This run uses the IHP SG13G2 PDK with a modified .lib file. The gates' delay, capacitance and power values were changed, so the results differ from those of the original IHP SG13G2. The other PDK files (.lef, .gds, wire RC) are unchanged.

**src/rtl/mem_access_unit.sv**
```systemverilog
// Byte-addressed load/store front end for a synchronous word RAM, big-endian lanes.
// Define MAU_BYTE_ENABLE_EN to write sub-words with byte enables instead of read-modify-write.
module mem_access_unit #(
   parameter int ADDR_WORDS_LOG2 = 12
) (
   input  logic                       clk,
   input  logic                       rst,
   input  logic [31:0]                address,
   input  logic [1:0]                 write,
   input  logic [31:0]                wdata,
   output logic [31:0]                rdata,
   output logic                       done,
   output logic                       error,
   output logic [ADDR_WORDS_LOG2-1:0] ram_addr,
   output logic [31:0]                ram_wdata,
   output logic                       ram_we,
`ifdef MAU_BYTE_ENABLE_EN
   output logic [3:0]                 ram_be,
`endif
   input  logic [31:0]                ram_rdata
);

   localparam int RANGE_SHIFT = ADDR_WORDS_LOG2 + 2;

   typedef enum logic [2:0] {IDLE, RD, MERGE, WR, DONE, ERR} state_t;

   state_t                     state_r;
   state_t                     state_s;
   logic [ADDR_WORDS_LOG2-1:0] addr_r;
   logic [31:0]                data_r;
   logic [31:0]                rdata_r;
   logic                       done_r;
   logic                       error_r;
   logic                       we_r;
   logic                       oor_r;
   logic                       oor_s;
   logic                       misal_s;
   logic                       legal_s;
`ifdef MAU_BYTE_ENABLE_EN
   logic [3:0]                 be_r;
`else
   logic [1:0]                 size_r;
   logic [1:0]                 off_r;
`endif

   // Lane enables, bit 3 is byte offset 0 (bits 31:24).
   function automatic logic [3:0] lane_mask(input logic [1:0] size, input logic [1:0] off);
      logic [3:0] m;
      case (size)
         2'b01:   m = 4'b1000 >> off;
         2'b10:   m = 4'b1100 >> off;
         2'b11:   m = 4'b1111;
         default: m = 4'b0000;
      endcase
      return m;
   endfunction

   function automatic logic [31:0] lane_data(input logic [1:0] size, input logic [1:0] off,
                                             input logic [31:0] data);
      logic [31:0] d;
      case (size)
         2'b01:   d = {24'd0, data[7:0]} << {(2'd3 - off), 3'b000};
         2'b10:   d = {16'd0, data[15:0]} << {(2'd2 - off), 3'b000};
         2'b11:   d = data;
         default: d = 32'd0;
      endcase
      return d;
   endfunction

`ifndef MAU_BYTE_ENABLE_EN
   function automatic logic [31:0] merge_lanes(input logic [31:0] old, input logic [3:0] m,
                                               input logic [31:0] d);
      logic [31:0] r;
      for (int i = 0; i < 4; i++) begin
         r[8*i +: 8] = m[i] ? d[8*i +: 8] : old[8*i +: 8];
      end
      return r;
   endfunction
`endif

   // Request legality checks.
   always_comb begin
      oor_s   = (address >> RANGE_SHIFT) != 32'd0;
      misal_s = ((write == 2'b10) && address[0]) ||
                ((write == 2'b11) && (address[1:0] != 2'b00));
      legal_s = !oor_s && !misal_s;
   end

   // Next-state logic.
   always_comb begin
      state_s = state_r;
      case (state_r)
         IDLE: begin
            if (write == 2'b00) begin
               state_s = IDLE;
            end else if (!legal_s) begin
               state_s = ERR;
            end else if (write == 2'b11) begin
               state_s = WR;
            end else begin
`ifdef MAU_BYTE_ENABLE_EN
               state_s = WR;
`else
               state_s = RD;
`endif
            end
         end
         RD:    state_s = MERGE;
         MERGE: state_s = WR;
         WR:    state_s = DONE;
         DONE, ERR: begin
            if (write == 2'b00) begin
               state_s = IDLE;
            end else begin
               state_s = state_r;
            end
         end
         default: state_s = IDLE;
      endcase
   end

   // RAM address: live from the core while idle so reads see one-cycle RAM latency.
   always_comb begin
      if (state_r == IDLE) begin
         ram_addr = address[ADDR_WORDS_LOG2+1:2];
      end else begin
         ram_addr = addr_r;
      end
   end

   // State, captured request and registered outputs.
   always_ff @(posedge clk or negedge rst) begin
      if (!rst) begin
         state_r <= IDLE;
         addr_r  <= '0;
         data_r  <= 32'd0;
         rdata_r <= 32'd0;
         done_r  <= 1'b0;
         error_r <= 1'b0;
         we_r    <= 1'b0;
         oor_r   <= 1'b0;
`ifdef MAU_BYTE_ENABLE_EN
         be_r    <= 4'd0;
`else
         size_r  <= 2'd0;
         off_r   <= 2'd0;
`endif
      end else begin
         state_r <= state_s;
         done_r  <= (state_s == DONE) || (state_s == ERR);
         error_r <= (state_s == ERR);
         we_r    <= (state_s == WR);
         oor_r   <= (state_r == IDLE) ? oor_s : 1'b0;
         if (state_r == IDLE) begin
            rdata_r <= oor_r ? 32'd0 : ram_rdata;
         end else begin
            rdata_r <= rdata_r;
         end
         if ((state_r == IDLE) && (write != 2'b00) && legal_s) begin
            addr_r <= address[ADDR_WORDS_LOG2+1:2];
`ifdef MAU_BYTE_ENABLE_EN
            data_r <= lane_data(write, address[1:0], wdata);
            be_r   <= lane_mask(write, address[1:0]);
`else
            data_r <= wdata;
            size_r <= write;
            off_r  <= address[1:0];
`endif
         end else if (state_r == MERGE) begin
`ifndef MAU_BYTE_ENABLE_EN
            data_r <= merge_lanes(ram_rdata, lane_mask(size_r, off_r),
                                  lane_data(size_r, off_r, data_r));
`else
            data_r <= data_r;
`endif
         end else begin
            data_r <= data_r;
         end
      end
   end

   assign rdata     = rdata_r;
   assign done      = done_r;
   assign error     = error_r;
   assign ram_wdata = data_r;
   assign ram_we    = we_r;
`ifdef MAU_BYTE_ENABLE_EN
   assign ram_be    = be_r;
`endif

endmodule

```
**config.mk**
```make
export PLATFORM = ihp-sg13g2
export DESIGN_NAME = mem_access_unit
export DESIGN_NICKNAME = d
export VERILOG_FILES = /design/src/rtl/mem_access_unit.sv
export SDC_FILE = /design/constraint.sdc
export NUM_CORES = 1
export LEC_CHECK = 0
export BUFFER_PORTS_ARGS = -buffer_cell sg13g2_buf_4
export CORE_UTILIZATION = 53
export DETAILED_ROUTE_END_ITERATION = 8
export LIB_FILES = /design/modified/sg13g2_stdcell_typ_1p20V_25C.lib
export PLACE_DENSITY = 0.81
export SLEW_MARGIN = 20
export SYNTH_ARGS = -nofsm -noshare
export SYNTH_HDL_FRONTEND = slang
export SYNTH_SLANG_ARGS = --single-unit
```
**constraint.sdc**
```tcl
create_clock -name clk -period 3 [get_ports clk]
set_input_delay 0.3 -clock clk [delete_from_list [all_inputs] [get_ports clk]]
set_output_delay 0.3 -clock clk [all_outputs]
set_load 0.03 [all_outputs]
```
**ihp-sg13g2_excerpts/config.mk**
```make
# Excerpt of ihp-sg13g2/config.mk
# A value set with ?= is a default, which the design's own settings replace.
export DONT_USE_CELLS += \
sg13g2_lgcp_1 \
sg13g2_sighold \
sg13g2_slgcp_1 \
sg13g2_dfrbp_2
export MIN_ROUTING_LAYER    ?= Metal2
export MAX_ROUTING_LAYER    ?= Metal5
```
**ihp-sg13g2_excerpts/tech.lef**
```lef
# Excerpt of ihp-sg13g2/lef/sg13g2_tech.lef
LAYER Metal2
  TYPE ROUTING ;
  DIRECTION VERTICAL ;
  PITCH 0.48 ;
  WIDTH 0.20 ;
END Metal2
LAYER Metal3
  TYPE ROUTING ;
  DIRECTION HORIZONTAL ;
  PITCH 0.42 ;
  WIDTH 0.20 ;
END Metal3
LAYER Metal4
  TYPE ROUTING ;
  DIRECTION VERTICAL ;
  PITCH 0.48 ;
  WIDTH 0.20 ;
END Metal4
LAYER Metal5
  TYPE ROUTING ;
  DIRECTION HORIZONTAL ;
  PITCH 0.42 ;
  WIDTH 0.20 ;
END Metal5
# Excerpt of ihp-sg13g2/lef/sg13g2_stdcell.lef
SITE CoreSite
  CLASS CORE ;
  SIZE 0.48 BY 3.78 ;
END CoreSite
```
**ihp-sg13g2_excerpts/setRC.tcl**
```tcl
# Excerpt of ihp-sg13g2/setRC.tcl
# Resistance in kohm and capacitance in pF, per um of wire. Final timing uses extracted values instead.
set_layer_rc -layer Metal2 -resistance 2.53519E-03 -capacitance 1.69121E-04
set_layer_rc -layer Metal3 -resistance 1.54329E-03 -capacitance 1.82832E-04
set_layer_rc -layer Metal4 -resistance 6.31424E-04 -capacitance 1.66454E-04
set_layer_rc -layer Metal5 -resistance 6.84051E-04 -capacitance 8.57431E-05
set_wire_rc -signal -resistance 2.07259E-03 -capacitance 1.73072E-04
set_wire_rc -clock -resistance 2.48603E-03 -capacitance 1.44812E-04
```
**ihp-sg13g2_excerpts/modified/cells.lib**
```liberty
/* modified .lib: these are not the original PDK's values */
/* Excerpt of the modified library that the flow read. It holds, for a selection of cell families,
   the type with the most total area after synthesis of the first run. It also covers part of the
   worst setup path after synthesis of the first run. Some of that path's arcs have their delay
   table, with only the index points near the path's slews and loads. Where several tables fit an
   arc's edges, the slowest sets its delay; tables that set no delay on this path are left out. The
   other tables are samples, cut to their first index points. Other cells, attributes and tables are
   omitted. */
/* /design/modified/sg13g2_stdcell_typ_1p20V_25C.lib (modified) */
library (sg13g2_stdcell_typ_1p20V_25C) {
  delay_model : table_lookup;
  capacitive_load_unit (1,pf);
  leakage_power_unit : "1pW";
  time_unit : "1ns";
  voltage_unit : "1V";
  input_threshold_pct_fall : 50;
  input_threshold_pct_rise : 50;
  nom_voltage : 1.2;
  output_threshold_pct_fall : 50;
  output_threshold_pct_rise : 50;
  slew_lower_threshold_pct_fall : 20;
  slew_lower_threshold_pct_rise : 20;
  slew_upper_threshold_pct_fall : 80;
  slew_upper_threshold_pct_rise : 80;
  power_lut_template (POWER_7x7ds1) {
    variable_1 : input_transition_time;
    variable_2 : total_output_net_capacitance;
  }
  lu_table_template (TIMING_DELAY_7x7ds1) {
    variable_1 : input_net_transition;
    variable_2 : total_output_net_capacitance;
  }
  power_lut_template (passive_POWER_7x1ds1) {
    variable_1 : input_transition_time;
  }
  cell (sg13g2_a221oi_1) {
    area : 14.5152;
    cell_leakage_power : 126.285;
    pin (Y) {
      direction : "output";
      function : "!((A1*A2)+(B1*B2)+C1)";
      timing () {
        related_pin : "A1";
        timing_sense : negative_unate;
        timing_type : combinational;
        cell_rise (TIMING_DELAY_7x7ds1) {
          index_1 ("0.0186, 0.0966");
          index_2 ("0.001, 0.0234");
          values ( \
            "0.119605, 0.344232", \
            "0.151353, 0.378336" \
          );
        }
      }
    }
    pin (A1) {
      direction : "input";
      capacitance : 0.00255123;
      rise_capacitance : 0.00252947;
      fall_capacitance : 0.00257299;
    }
    pin (A2) {
      direction : "input";
      capacitance : 0.00258212;
      rise_capacitance : 0.00262365;
      fall_capacitance : 0.0025406;
    }
    pin (B1) {
      direction : "input";
      capacitance : 0.0025151;
      rise_capacitance : 0.00250794;
      fall_capacitance : 0.00252225;
    }
    pin (B2) {
      direction : "input";
      capacitance : 0.00259771;
      rise_capacitance : 0.00265331;
      fall_capacitance : 0.00254211;
    }
    pin (C1) {
      direction : "input";
      capacitance : 0.00245607;
      rise_capacitance : 0.0025227;
      fall_capacitance : 0.00238945;
    }
  }
  cell (sg13g2_and2_1) {
    area : 9.072;
    cell_leakage_power : 140.362;
    pin (X) {
      direction : "output";
      function : "(A*B)";
      timing () {
        related_pin : "A";
        timing_sense : positive_unate;
        timing_type : combinational;
        cell_rise (TIMING_DELAY_7x7ds1) {
          index_1 ("0.0186, 0.0966, 0.174");
          index_2 ("0.001, 0.0234, 0.039");
          values ( \
            "0.0881757, 0.179659, 0.237784", \
            "0.130988, 0.223766, 0.28179", \
            "0.159083, 0.252959, 0.311284" \
          );
        }
      }
    }
    pin (A) {
      direction : "input";
      capacitance : 0.00226288;
      rise_capacitance : 0.00226449;
      fall_capacitance : 0.00226126;
    }
    pin (B) {
      direction : "input";
      capacitance : 0.00225715;
      rise_capacitance : 0.00230465;
      fall_capacitance : 0.00220964;
    }
  }
  cell (sg13g2_buf_1) {
    area : 7.2576;
    cell_leakage_power : 97.079;
    pin (X) {
      direction : "output";
      function : "A";
      timing () {
        related_pin : "A";
        timing_sense : positive_unate;
        timing_type : combinational;
        cell_rise (TIMING_DELAY_7x7ds1) {
          index_1 ("0.0186, 0.0966");
          index_2 ("0.039, 0.0648");
          values ( \
            "0.152535, 0.221586", \
            "0.18516, 0.254102" \
          );
        }
      }
    }
    pin (A) {
      direction : "input";
      capacitance : 0.00187861;
      rise_capacitance : 0.00190297;
      fall_capacitance : 0.00185426;
    }
  }
  cell (sg13g2_buf_2) {
    area : 9.072;
    pin (X) {
      direction : "output";
      function : "A";
      timing () {
        related_pin : "A";
        timing_sense : positive_unate;
        timing_type : combinational;
        cell_rise (TIMING_DELAY_7x7ds1) {
          index_1 ("0.0966, 0.174");
          index_2 ("0.001, 0.0468");
          values ( \
            "0.0897681, 0.158134", \
            "0.113024, 0.182812" \
          );
        }
      }
    }
    pin (A) {
      direction : "input";
      capacitance : 0.00217399;
      rise_capacitance : 0.00221029;
      fall_capacitance : 0.00213768;
    }
  }
  cell (sg13g2_buf_4) {
    area : 14.5152;
    pin (X) {
      direction : "output";
      function : "A";
      timing () {
        related_pin : "A";
        timing_sense : positive_unate;
        timing_type : combinational;
        cell_rise (TIMING_DELAY_7x7ds1) {
          index_1 ("0.0186, 0.0966");
          index_2 ("0.001, 0.0936");
          values ( \
            "0.0680282, 0.140613", \
            "0.10806, 0.18178" \
          );
        }
      }
    }
    pin (A) {
      direction : "input";
      capacitance : 0.00307278;
      rise_capacitance : 0.00320314;
      fall_capacitance : 0.00294244;
    }
  }
  cell (sg13g2_dfrbpq_1) {
    area : 48.9888;
    cell_leakage_power : 699.407;
    pin (Q) {
      direction : "output";
      function : "IQ";
      timing () {
        related_pin : "CLK";
        timing_sense : non_unate;
        timing_type : rising_edge;
        cell_rise (TIMING_DELAY_7x7ds1) {
          index_1 ("0.0186, 0.0966");
          index_2 ("0.0234, 0.039");
          values ( \
            "0.250358, 0.299305", \
            "0.293463, 0.342541" \
          );
        }
      }
    }
    pin (CLK) {
      direction : "input";
      capacitance : 0.00321283;
      rise_capacitance : 0.00344445;
      fall_capacitance : 0.00294261;
      internal_power () {
        rise_power (passive_POWER_7x1ds1) {
          index_1 ("0.0186, 0.0966, 0.174");
          values ( \
            "0.00762229, 0.00735574, 0.00737396" \
          );
        }
      }
    }
    pin (D) {
      direction : "input";
      capacitance : 0.00164676;
      rise_capacitance : 0.00163505;
      fall_capacitance : 0.00165848;
    }
    pin (RESET_B) {
      direction : "input";
      capacitance : 0.00590053;
      rise_capacitance : 0.00591204;
      fall_capacitance : 0.00589092;
    }
    ff (IQ,IQN) {
      clear : "RESET_B'";
      clocked_on : "CLK";
      next_state : "D";
    }
  }
  cell (sg13g2_inv_1) {
    area : 5.4432;
    cell_leakage_power : 70.5636;
    pin (Y) {
      direction : "output";
      function : "!(A)";
      timing () {
        related_pin : "A";
        timing_sense : negative_unate;
        timing_type : combinational;
        cell_rise (TIMING_DELAY_7x7ds1) {
          index_1 ("0.0186, 0.0966");
          index_2 ("0.001, 0.0234, 0.039");
          values ( \
            "0.0267341, 0.110366, 0.166578", \
            "0.0517834, 0.165593, 0.224045" \
          );
        }
      }
    }
    pin (A) {
      direction : "input";
      capacitance : 0.00355564;
      rise_capacitance : 0.00361981;
      fall_capacitance : 0.00349148;
    }
  }
  cell (sg13g2_mux2_1) {
    area : 18.144;
    cell_leakage_power : 364.582;
    pin (X) {
      direction : "output";
      function : "(!S*A0)+(S*A1)";
      timing () {
        related_pin : "S";
        timing_sense : negative_unate;
        timing_type : combinational;
        when : "(A0 * !A1)";
        cell_fall (TIMING_DELAY_7x7ds1) {
          index_1 ("0.174, 0.3294, 0.6408");
          index_2 ("0.0234, 0.039");
          values ( \
            "0.248787, 0.283729", \
            "0.278172, 0.313019", \
            "0.321045, 0.355982" \
          );
        }
      }
      internal_power () {
        related_pin : "S";
        rise_power (POWER_7x7ds1) {
          index_1 ("0.0186, 0.0966, 0.174");
          index_2 ("0.001, 0.0234, 0.039");
          values ( \
            "0.00916754, 0.00955194, 0.00957972", \
            "0.00907528, 0.0094402, 0.00949918", \
            "0.00904377, 0.00933718, 0.00939939" \
          );
        }
      }
    }
    pin (A0) {
      direction : "input";
      capacitance : 0.0030308;
      rise_capacitance : 0.00307708;
      fall_capacitance : 0.00298451;
    }
    pin (A1) {
      direction : "input";
      capacitance : 0.00314422;
      rise_capacitance : 0.00319032;
      fall_capacitance : 0.00309813;
    }
    pin (S) {
      direction : "input";
      capacitance : 0.00550484;
      rise_capacitance : 0.00555528;
      fall_capacitance : 0.00545439;
    }
  }
  cell (sg13g2_nand2_1) {
    area : 7.2576;
    cell_leakage_power : 125.931;
    pin (Y) {
      direction : "output";
      function : "!(A*B)";
      timing () {
        related_pin : "A";
        timing_sense : negative_unate;
        timing_type : combinational;
        cell_rise (TIMING_DELAY_7x7ds1) {
          index_1 ("0.0186, 0.0966");
          index_2 ("0.001, 0.0234");
          values ( \
            "0.0174929, 0.0668824", \
            "0.0336533, 0.099725" \
          );
        }
      }
    }
    pin (A) {
      direction : "input";
      capacitance : 0.00245304;
      rise_capacitance : 0.00248849;
      fall_capacitance : 0.00241759;
    }
    pin (B) {
      direction : "input";
      capacitance : 0.0025314;
      rise_capacitance : 0.00263163;
      fall_capacitance : 0.00243117;
    }
  }
  cell (sg13g2_nor3_1) {
    area : 9.072;
    cell_leakage_power : 67.5097;
    pin (Y) {
      direction : "output";
      function : "!(A+B+C)";
      timing () {
        related_pin : "A";
        timing_sense : negative_unate;
        timing_type : combinational;
        cell_rise (TIMING_DELAY_7x7ds1) {
          index_1 ("0.0186, 0.0966, 0.174");
          index_2 ("0.001, 0.0234, 0.039");
          values ( \
            "0.0606456, 0.217726, 0.325592", \
            "0.0808486, 0.239357, 0.347562", \
            "0.0931181, 0.2565, 0.364873" \
          );
        }
      }
    }
    pin (A) {
      direction : "input";
      capacitance : 0.0027701;
      rise_capacitance : 0.00273252;
      fall_capacitance : 0.00280767;
    }
    pin (B) {
      direction : "input";
      capacitance : 0.00278048;
      rise_capacitance : 0.00277164;
      fall_capacitance : 0.00278933;
    }
    pin (C) {
      direction : "input";
      capacitance : 0.00266686;
      rise_capacitance : 0.00273809;
      fall_capacitance : 0.00259563;
    }
  }
  cell (sg13g2_o21ai_1) {
    area : 9.072;
    cell_leakage_power : 187.427;
    pin (Y) {
      direction : "output";
      function : "!((A1+A2)*B1)";
      timing () {
        related_pin : "A1";
        timing_sense : negative_unate;
        timing_type : combinational;
        cell_rise (TIMING_DELAY_7x7ds1) {
          index_1 ("0.0186, 0.0966, 0.174");
          index_2 ("0.001, 0.0234, 0.039");
          values ( \
            "0.0715204, 0.239281, 0.354153", \
            "0.102023, 0.273954, 0.389129", \
            "0.121856, 0.303629, 0.419225" \
          );
        }
      }
      internal_power () {
        related_pin : "B1";
        rise_power (POWER_7x7ds1) {
          index_1 ("0.0186, 0.0966, 0.174");
          index_2 ("0.001, 0.0234, 0.039");
          values ( \
            "0.00160531, 0.00209212, 0.00208489", \
            "0.00145993, 0.00186839, 0.00190533", \
            "0.00160048, 0.00173127, 0.00186052" \
          );
        }
      }
    }
    pin (A1) {
      direction : "input";
      capacitance : 0.003911;
      rise_capacitance : 0.00401845;
      fall_capacitance : 0.00380355;
    }
    pin (A2) {
      direction : "input";
      capacitance : 0.0038751;
      rise_capacitance : 0.00409195;
      fall_capacitance : 0.00365825;
    }
    pin (B1) {
      direction : "input";
      capacitance : 0.00372317;
      rise_capacitance : 0.00382756;
      fall_capacitance : 0.00361878;
    }
  }
  cell (sg13g2_or2_1) {
    area : 9.072;
    cell_leakage_power : 122.938;
    pin (X) {
      direction : "output";
      function : "(A+B)";
    }
    pin (A) {
      direction : "input";
      capacitance : 0.00229594;
      rise_capacitance : 0.00228715;
      fall_capacitance : 0.00230472;
    }
    pin (B) {
      direction : "input";
      capacitance : 0.00213632;
      rise_capacitance : 0.00218453;
      fall_capacitance : 0.0020881;
    }
  }
  cell (sg13g2_or3_1) {
    area : 12.7008;
    pin (X) {
      direction : "output";
      function : "(A+B+C)";
      timing () {
        related_pin : "C";
        timing_sense : positive_unate;
        timing_type : combinational;
        cell_rise (TIMING_DELAY_7x7ds1) {
          index_1 ("0.0186, 0.0966");
          index_2 ("0.001, 0.0234");
          values ( \
            "0.0750112, 0.162954", \
            "0.123221, 0.212358" \
          );
        }
      }
    }
    pin (A) {
      direction : "input";
      capacitance : 0.00241263;
      rise_capacitance : 0.00242247;
      fall_capacitance : 0.0024028;
    }
    pin (B) {
      direction : "input";
      capacitance : 0.0023507;
      rise_capacitance : 0.00238487;
      fall_capacitance : 0.00231652;
    }
    pin (C) {
      direction : "input";
      capacitance : 0.00223486;
      rise_capacitance : 0.00232443;
      fall_capacitance : 0.00214531;
    }
  }
}
```
(results with the modified .lib)
==> The excerpt's cells in the synthesized netlist of the first run <==
{ "synth_cell_usage": {"columns": ["cell_type", "count", "area_um2"], "rows": [
  ["dfrbpq_1", 86, 4213.0],
  ["o21ai_1", 76, 689.5],
  ["mux2_1", 33, 598.8],
  ["nand2_1", 56, 406.4],
  ["a221oi_1", 13, 188.7],
  ["buf_1", 25, 181.4],
  ["nor3_1", 16, 145.2],
  ["buf_2", 14, 127.0],
  ["and2_1", 11, 99.8],
  ["buf_4", 6, 87.1],
  ["or2_1", 9, 81.6],
  ["inv_1", 13, 70.8],
  ["or3_1", 2, 25.4],
  ["types not in the excerpt (14)", 154, 1623.3],
  ["all cells", 514, 8538.0]
]} }

==> Cell delays on the worst setup path before layout of the first run <==
Ideal clock, no wire load.
{ "synth_launch": {"path_kind": "reg-to-output", "launch_clock_arrival_ns": 0.0000} }
{ "synth_path_arcs": {"columns": ["cell_type", "pins", "edge_in_out", "in_slew_ns", "load_cap_pF", "cell_delay_ns", "t_out_ns"], "rows": [
  ["dfrbpq_1", "CLK -> Q", "rise -> rise", 0.0000, 0.0322, 0.2677, 0.2677],
  ["buf_2", "A -> X", "rise -> rise", 0.1564, 0.0145, 0.1282, 0.3959],
  ["or3_1", "C -> X", "rise -> rise", 0.0445, 0.0032, 0.0997, 0.4956],
  ["buf_4", "A -> X", "rise -> rise", 0.0349, 0.0117, 0.0848, 0.5804],
  ["buf_1", "A -> X", "rise -> rise", 0.0288, 0.0527, 0.1935, 0.7739],
  ["mux2_1", "S -> X", "rise -> fall", 0.2132, 0.0300, 0.2710, 1.0449]
]} }
{ "synth_capture": {"arrival_ns": 1.0449, "required_ns": 2.7000, "setup_slack_ns": 1.6551} }

(results with the modified .lib)
==> results.toml, run 1 <==
[critical_path]
end_kind = "flip-flop"
reg2reg_depth = 9
path_class = "reg -> reg"
critPathMaxFanout = 8
cp.arrival_ps = 2070
ff2ff_setup_slack_ps = 1080
critPathRequiredTime_ps = 3150
worstSetupStartpointType = "flip-flop"

[logic_synthesis]
synthFlopType = "dfrbpq_1"
syn_avg_cell_area_um2 = 16.6
synth_cells = 514
syn-num-nets = 614
ys_top_cells_by_area = "dfrbpq_1 (49%), o21ai_1 (8.1%), mux2_1 (7.0%)"
yosys_register_bits = 86
synth_most_common_cell = "dfrbpq_1"
yosysTopAreaCell = "dfrbpq_1"
ys_seq_area_share_pct = 49.3
synth_common_cells = "dfrbpq_1 (86), o21ai_1 (76), nand2_1 (56)"
netlist_area_mm2 = 0.00854
synth.distinct_cells = 27
yosys.area.top_type_share_pct = 49.3
yosys_warnings = 1

[global_routing]
gr-max-usage-layer = "Metal2"
grt_util_metal2_pct = 27.8
grt_pass1_wl_mm = 32.4
grt_pass1_vias = 4528
gr-usage-metal4_pct = 0.0865
overflow = 0
antenna_found_initial = 0
grt_max_degree = 17
grt_usage_pct = 10.9
grtUsagemetal3_pct = 17.0

[worst_hold_path]
hold_depth = 3
hp-class = "in -> reg"

[pwr]
powerDensity_mw_per_mm2 = 341
max-vdd-ir-drop_mv = 4.56
total_power_w = 0.00391
swShare_pct = 34.7
power_frac_seq_pct = 40.6
p_comb_share_pct = 41.2
pwr-share-clk_pct = 18.2
p_int_w = 0.00255
power.leakage_nw = 490
p_sw_w = 0.00136

[final_layout]
final_util_pct = 72.8
antenna_cells = 0
layout-drive-gt1-share_pct = 27.0
fin_nets = 821
syn_to_final_growth_pct = 34.2
design_area_mm2 = 0.0115
fill_cells = 710

[place]
gp_congestion = 0.605
place_hpwl_mm = 17.8
portBuffers = 178
placed_area_mm2 = 0.0110

[timing]
fin_crit_sh_pct = 64.0
period_minus_slack_ps = 1920
fin_setup_tns_ps = 0
fmax_ghz = 0.521
drv_fanout = 1
fin_skew_ps = 3.90
drv_slew = 0
slew_headroom_pct = 84.6
setup_viol = 0
tightestPinTransition_ps = 386
rsz0062_at_grt = "false"
final_hold_viol_count = 0

[drt]
firstDrtPassIters = 4
drc = 0
drt-total-wl_mm = 21.5
via_per_inst = 6.23
wire_per_inst_um = 29.6
ant_nets = 0
vias = 4545
drtIter0Drc = 292

[clock_network]
clockRootBuffer = "buf_4"
ctsHtreeMaxLevel = 4
cts_hold_buf = 0
cts_max_path_buffers = 2
cts_setup_buffers = 0
clk_pin_slew_ps = 30
cts_made_buffers = 17
post_cts_resize_count = 0
insertion_delay_ps = 300
cts_sinks = 86
cts_tree = "built"

[run_status]
status = "finished with violations"
violations = "fanout limit"

[floorplan]
fp-row-count = 33
initial_utilization_pct = 54.2
ios = 179
core_area_mm2 = 0.0157
die_w_um = 162
die_h_um = 162
n_tap_cell = 0
fp.dieArea_mm2 = 0.0262

[run]
cap_viol_max_count = 0
[sequential cells by signal, indices dropped and copies added, names as in the netlist]
name and flops:
ram_wdata 32, rdata 32, addr_r 12, off_r 2
size_r 2, state_r 2, done 1, error 1
oor_r 1, ram_we 1
[power groups by stage]
stage	clock network (W)	logic [W]	registers (W)
detailed placement	0	0.00161	0.00160
floorplan	0	0.000615	0.00185
global placement	0	0.00157	0.00159
global route	0.000770	0.00173	0.00161
CTS	0.000721	0.00162	0.00159
finish	0.000711	0.00161	0.00158
[critical path, stage by stage (launching register included)]
cell and delay (ps):
dfrbpq_1 250, or3_1 340, or2_1 210, nor4_2 190, buf_1 180, buf_1 120
buf_1 170, buf_1 190, nand2_1 70, o21ai_1 40
[routing by layer]
| metal | up-vias | wire length, µm |
|---|---|---|
| Metal5 | - | 11 |
| Metal2 | 2095 | 11100 |
| Metal1 | 2286 | - |
| Metal4 | 3 | 908 |
| Metal3 | 161 | 9510 |
[logic make-up after synthesis]
family / after synthesis / synth area share, %
AND/OR/NAND/NOR: 197 / 20.5
AO/OA/AOI/OAI: 132 / 15.6
flip-flops: 86 / 49.3
multiplexers: 33 / 7.01
buffers and inverters: 66 / 7.48
[worst paths after layout]
kind                            start            end
hold / removal              wdata[30]  ram_wdata[30]
setup reg to reg           state_r[1]  ram_wdata[28]
setup / recovery           state_r[1]  ram_wdata[28]
max in group asynchronous         rst      rdata[15]
min in group asynchronous         rst  ram_wdata[28]
hold reg to reg              rdata[2]       rdata[2]
[stage by stage]
| step | hold slack [ps] | std cells | worst slack, ps |
|---|---|---|---|
| after floorplan | 324 | 514 | 1660 |
| after global placement | 294 | 702 | 1210 |
| after detailed placement | 303 | 702 | 1090 |
| after CTS | 144 | 729 | 1080 |
| after global routing | 135 | 729 | 934 |
| final | 160 | 729 | 1080 |
[layout make-up]
class / instances / area (µm²) / area share [%]
clock buffers: 17 / 392 / 3.42
clock inverters: 10 / 54.4 / 0.475
inverters: 14 / 78.0 / 0.681
multi-input cells: 362 / 3690 / 32.2
flip-flops and latches: 86 / 4210 / 36.8
repair buffers: 240 / 3030 / 26.5
[cells in the final DEF, fill, tap and decap left out, types with 5 or more instances in the layout]
master / netlist / layout
mux2_1: 33 / 33
nand4_1: 8 / 8
o21ai_1: 76 / 76
a22oi_1: 16 / 16
a221oi_1: 13 / 13
nand3_1: 23 / 23
nor3_1: 16 / 16
a21oi_1: 17 / 17
a21o_1: 10 / 10
buf_8: 7 / 16
or2_1: 9 / 9
buf_4: 6 / 179
nand3b_1: 11 / 11
nor4_1: 5 / 5
nor2b_1: 11 / 11
dfrbpq_1: 86 / 86
and2_1: 11 / 11
nor2_1: 14 / 14
nand2_1: 56 / 56
nand2b_1: 27 / 27
inv_1: 13 / 23
buf_1: 25 / 62
(Power assumes the default switching activity.)
==> run 2, diff against run 1 <==
--- a/config.mk
+++ b/config.mk
@@ -5,11 +5,12 @@
 export SDC_FILE = /design/constraint.sdc
 export NUM_CORES = 1
 export LEC_CHECK = 0
+export ABC_AREA = 1
 export BUFFER_PORTS_ARGS = -buffer_cell sg13g2_buf_4
 export CORE_UTILIZATION = 53
 export DETAILED_ROUTE_END_ITERATION = 8
 export LIB_FILES = /design/modified/sg13g2_stdcell_typ_1p20V_25C.lib
-export PLACE_DENSITY = 0.81
+export PLACE_DENSITY = 0.79
 export SLEW_MARGIN = 20
 export SYNTH_ARGS = -nofsm -noshare
 export SYNTH_HDL_FRONTEND = slang
==> constraint.sdc (replaced) <==
create_clock -name clk -period 1.78 [get_ports clk]
set_input_delay 0.178 -clock clk [delete_from_list [all_inputs] [get_ports clk]]
set_output_delay 0.178 -clock clk [all_outputs]
set_load 0.03 [all_outputs]
(results with the modified .lib)
==> results.toml, run 2 <==
[drt]
wire_per_inst_um = 24.2
wl_metal2_mm = 12.1
ant_nets = 0
firstDrtPassIters = 5
drtIter0Drc = 324
wl_metal4_um = 928
via_per_inst = 5.62
drc = 0
vias = 5403
dr_wl_metal3_mm = 10.3
drt-total-wl_mm = 23.3

[final_layout]
fin_nets = 1054
seq_area_mm2 = 0.00421
antenna_cells = 0
fill_cells = 836
layout_common_cells = "nand2_1 (198), buf_4 (179), nand3_1 (110)"
final_util_pct = 73.3
syn_to_final_growth_pct = 32.7
multi_input_area_mm2 = 0.00433
layout-drive-gt1-share_pct = 21.4
final_common_cell = "nand2_1"

[logic_synthesis]
ys_top_cells_by_area = "dfrbpq_1 (45%), nand2_1 (15%), nand3_1 (11%)"
synthFlopType = "dfrbpq_1"
ys_seq_area_share_pct = 44.7
yosysTopAreaCell = "dfrbpq_1"
yosys_register_bits = 86
synth_most_common_cell = "nand2_1"
syn_avg_cell_area_um2 = 12.9
yosys_warnings = 1
synth_common_cells = "nand2_1 (198), nand3_1 (110), dfrbpq_1 (86)"
synth_cells = 729
syn-num-nets = 829
synth.distinct_cells = 22
yosys.area.top_type_share_pct = 44.7
netlist_area_mm2 = 0.00943

[floorplan]
die_h_um = 168
fp-row-count = 34
initial_utilization_pct = 55.2
die_w_um = 168
n_tap_cell = 0
fp.dieArea_mm2 = 0.0284
core_area_mm2 = 0.0171
ios = 179

[critical_path]
crit_start = "state_r[1]"
cp_slowest_cell = "dfrbpq_1"
end_kind = "output port"
slowest_delay_ps = 250
worstSetupStartpointType = "flip-flop"
critPathRequiredTime_ps = 1600
timing.rr.start = "state_r[1]"
crit_chain = "inv_2 > nand2_1 > buf_1 > buf_1 > buf_1 > nand2_1 > o21ai_1 > buf_4"
cp.arrival_ps = 1400
critPathMaxFanout = 8
crit_top_cell = "buf_1"
path_class = "reg -> out"

[run_status]
status = "finished with violations"
violations = "fanout limit"

[global_routing]
grt_util_metal2_pct = 28.5
antenna_found_initial = 0
overflow = 0
grt_max_degree = 17
grt_usage_pct = 11.2
grt_pass1_vias = 5423
gr-max-usage-layer = "Metal2"
gr-usage-metal4_pct = 0.450
grt_pass1_wl_mm = 36.0
grtUsagemetal3_pct = 17.1

[timing]
tightestPinTransition_ps = 259
rsz0062_at_grt = "false"
final_hold_viol_count = 0
fin_crit_sh_pct = 88.8
drv_slew = 0
setup_viol = 0
slew_headroom_pct = 89.7
fmax_ghz = 0.633
fin_skew_ps = 6.26
setup_ws_ps = 200
period_minus_slack_ps = 1580
drv_fanout = 1
fin_setup_tns_ps = 0

[clock_network]
cts_hold_buf = 0
cts_tree = "built"
clockRootBuffer = "buf_4"
cts_max_path_buffers = 2
clk_pin_slew_ps = 30
ctsHtreeMaxLevel = 4
insertion_delay_ps = 300
post_cts_resize_count = 0
cts_setup_buffers = 0
cts_sinks = 86
cts_made_buffers = 17

[pwr]
swShare_pct = 33.0
power_frac_seq_pct = 43.3
p_sw_w = 0.00177
power.leakage_nw = 502
p_int_w = 0.00359
pwr-share-clk_pct = 22.6
p_comb_share_pct = 34.1
powerDensity_mw_per_mm2 = 428
max-vdd-ir-drop_mv = 11.9

[place]
place_ws_ps = 480
gp_congestion = 0.583
portBuffers = 178
place_hpwl_mm = 19.6

[worst_hold_path]
min_from = "ram_rdata[18]"
hp-class = "in -> reg"

[run]
cap_viol_max_count = 0
run 2: cells by family after synthesis:
family / synth area share (%)
DFF: 44.7
buffers and inverters: 9.44
AOI/OAI and AO/OA: 6.50
and+or+nand+nor: 39.4
run 2: final timing paths:
| path | endpoint | slack, ps | cells after the start |
|---|---|---|---|
| max | ram_addr[7] | 200 | 8 |
| min | rdata[18] | 40 | 3 |
| max reg2reg | addr_r[9] | 470 | 9 |
| min reg2reg | ram_wdata[30] | 300 | 2 |
| max in group asynchronous | rdata[7] | 1090 | 4 |
| min in group asynchronous | addr_r[6] | 100 | 1 |
run 2: layout make-up:
| type | count | area share (%) |
|---|---|---|
| flip-flops and latches | 86 | 33.6 |
| repair buffers | 250 | 24.8 |
| multi-input cells | 522 | 34.6 |
| clock inverters | 10 | 0.435 |
| clock buffers | 17 | 3.13 |
| inverters | 77 | 3.38 |
run 2: worst max-delay path: cells and delay by family (launching register included):
kind | cells | cell delay, ps
simple gates | 2 | 130
compound gates | 1 | 50
flops | 1 | 250
buf+inv | 5 | 660
run 2: power groups by stage:
stage	Clock, W	Sequential [W]	Combinational (W)
after global placement	0	0.00232	0.00178
final	0.00121	0.00232	0.00183
after global routing	0.00132	0.00235	0.00198
after CTS	0.00124	0.00232	0.00184
after floorplan	0	0.00261	0.000681
after detailed placement	0	0.00234	0.00183
run 2: metrics by stage:
step	instance area, µm²	hold WS, ps	std cells	total power, W
after floorplan	9430	284	729	0.00329
after global placement	12100	291	935	0.00410
after global routing	12500	6.61	962	0.00564
after detailed placement	12100	294	935	0.00416
after CTS	12500	26.7	962	0.00540
final	12500	42.0	962	0.00536
run 2: per-layer routing:
metal	vias to the layer above	share of wire [%]
Metal1	2834	-
Metal4	0	4.0
Metal2	2431	52
Metal5	-	0
Metal3	138	44
==> run 3, diff against run 2 <==
--- a/config.mk
+++ b/config.mk
@@ -5,12 +5,12 @@
 export SDC_FILE = /design/constraint.sdc
 export NUM_CORES = 1
 export LEC_CHECK = 0
-export ABC_AREA = 1
+export ABC_AREA = 0
 export BUFFER_PORTS_ARGS = -buffer_cell sg13g2_buf_4
-export CORE_UTILIZATION = 53
+export CORE_UTILIZATION = 52
 export DETAILED_ROUTE_END_ITERATION = 8
 export LIB_FILES = /design/modified/sg13g2_stdcell_typ_1p20V_25C.lib
-export PLACE_DENSITY = 0.79
+export PLACE_DENSITY = 0.8
 export SLEW_MARGIN = 20
 export SYNTH_ARGS = -nofsm -noshare
 export SYNTH_HDL_FRONTEND = slang
(results with the modified .lib)
==> results.toml, run 3 (synthesis gave the netlist of run 1 again) <==
[global_routing]
grt_pass1_wl_mm = 33.3
grt_usage_pct = 11.3
overflow = 0
grt_max_degree = 17
grt_pass1_vias = 4690
antenna_found_initial = 0

[clock_network]
clockRootBuffer = "buf_4"
clk_pin_slew_ps = 30
cts_max_path_buffers = 2
insertion_delay_ps = 300
ctsHtreeMaxLevel = 4
cts_tree = "built"
cts_sinks = 86
cts_made_buffers = 17
cts_hold_buf = 0

[critical_path]
reg2reg_depth = 8
cp_slowest_cell = "dfrbpq_1"
critPathRequiredTime_ps = 1600
critPathMaxFanout = 7
end_kind = "output port"
worstSetupStartpointType = "flip-flop"
slowest_delay_ps = 270
crit_chain = "or3_1 > buf_1 > buf_2 > mux2_1 > buf_4"
path_class = "reg -> out"
cp.arrival_ps = 1420

[floorplan]
fp-row-count = 33
die_h_um = 163
ios = 179
initial_utilization_pct = 53.6
die_w_um = 163
fp.dieArea_mm2 = 0.0266
core_area_mm2 = 0.0159
n_tap_cell = 0

[final_layout]
antenna_cells = 0
final_util_pct = 72.2
layout-drive-gt1-share_pct = 27.4
layout_common_cells = "buf_4 (179), dfrbpq_1 (86), o21ai_1 (76)"
instances_no_fill = 734
syn_to_final_growth_pct = 34.7
final_common_cell = "buf_4"
fin_nets = 826

[timing]
fin_crit_sh_pct = 89.8
final_hold_viol_count = 0
tightestPinTransition_ps = 368
setup_viol = 0
fin_skew_ps = 4.60
period_minus_slack_ps = 1600
slew_headroom_pct = 85.3
rsz0062_at_grt = "false"
drv_slew = 0
fin_setup_tns_ps = 0
fmax_ghz = 0.626
drv_fanout = 1

[pwr]
power.leakage_nw = 500
powerDensity_mw_per_mm2 = 574
max-vdd-ir-drop_mv = 11.1
total_power_w = 0.00660

[drt]
ant_nets = 0
via_per_inst = 6.22
drc = 0
firstDrtPassIters = 4
drt-total-wl_mm = 22.3
drtIter0Drc = 336
vias = 4565
wire_per_inst_um = 30.3

[place]
dp.cells = 706
gp_congestion = 0.612
portBuffers = 178
place_hpwl_mm = 18.4

[worst_hold_path]
hp-class = "in -> reg"
hold_depth = 3

[run]
cap_viol_max_count = 0

[run_status]
status = "finished with violations"
violations = "fanout limit"
[run 3: cell count changes in the layout (fill, tap and decap cells not counted), moves of 9 or more]
cell and delta:
nand2_1 -142, nand3_1 -87, inv_1 -62, nor2_1 -56, mux2_1 +33, o21ai_1 +21, nor2b_1 -18, a22oi_1 +16
a221oi_1 +13, a21oi_1 +10, and2_1 +10, or2_1 +9
[run 3: timing repair]
action | CTS | global route
setup buffers | 0 | 1
endpoints found under the setup margin | 0 | 7
gates resized for setup | 0 | 1
[run 3: final cells by class]
cell class / instances / area, µm²
Fill cell: 718 / 4430
Clock inverter: 10 / 54.4
Clock buffer: 17 / 392
Multi-Input combinational cell: 362 / 3690
Timing Repair Buffer: 245 / 3080
Inverter: 14 / 78.0
Sequential cell: 86 / 4210
[run 3: critical path, delay by kind of cell (launching register included)]
family / cells / cell delay, ps
buffers and inverters: 3 / 460
DFF: 1 / 270
muxes: 1 / 190
and+or+nand+nor: 1 / 200
[run 3: metal layers]
metal   GRT usage (%)  wire (µm)  up-vias
Metal5              0          0        -
Metal1              -          -     2305
Metal3           17.4       9790      176
Metal2           29.0      11500     2084
Metal4          0.138       1020        0
[run 3: path summary, 6_finish.rpt]
kind                            slack (ps)      start             to
worst max-delay path                   180       done    ram_addr[7]
worst min-delay path                    30  wdata[20]  ram_wdata[20]
worst max register to register         220       done  ram_wdata[24]
worst min register to register         300   rdata[7]       rdata[7]
max in group asynchronous             1160        rst      addr_r[0]
min in group asynchronous               90        rst          error
[run 3: power breakdown]
group          switching, W  internal, W
clock              0.000540     0.000675
combinational       0.00149      0.00123
sequential         0.000275      0.00240
[run 3: per-stage QoR]
| step | cell area (µm²) | hold WS, ps | setup WS (ps) |
|---|---|---|---|
| final | 11500 | 31.1 | 182 |
| after global routing | 11500 | 12.0 | 52.9 |
| after CTS | 11500 | 21.5 | 37.3 |
| after detailed placement | 11000 | 298 | 190 |
| after global placement | 11000 | 294 | 270 |
| after floorplan | 8540 | 278 | 444 |
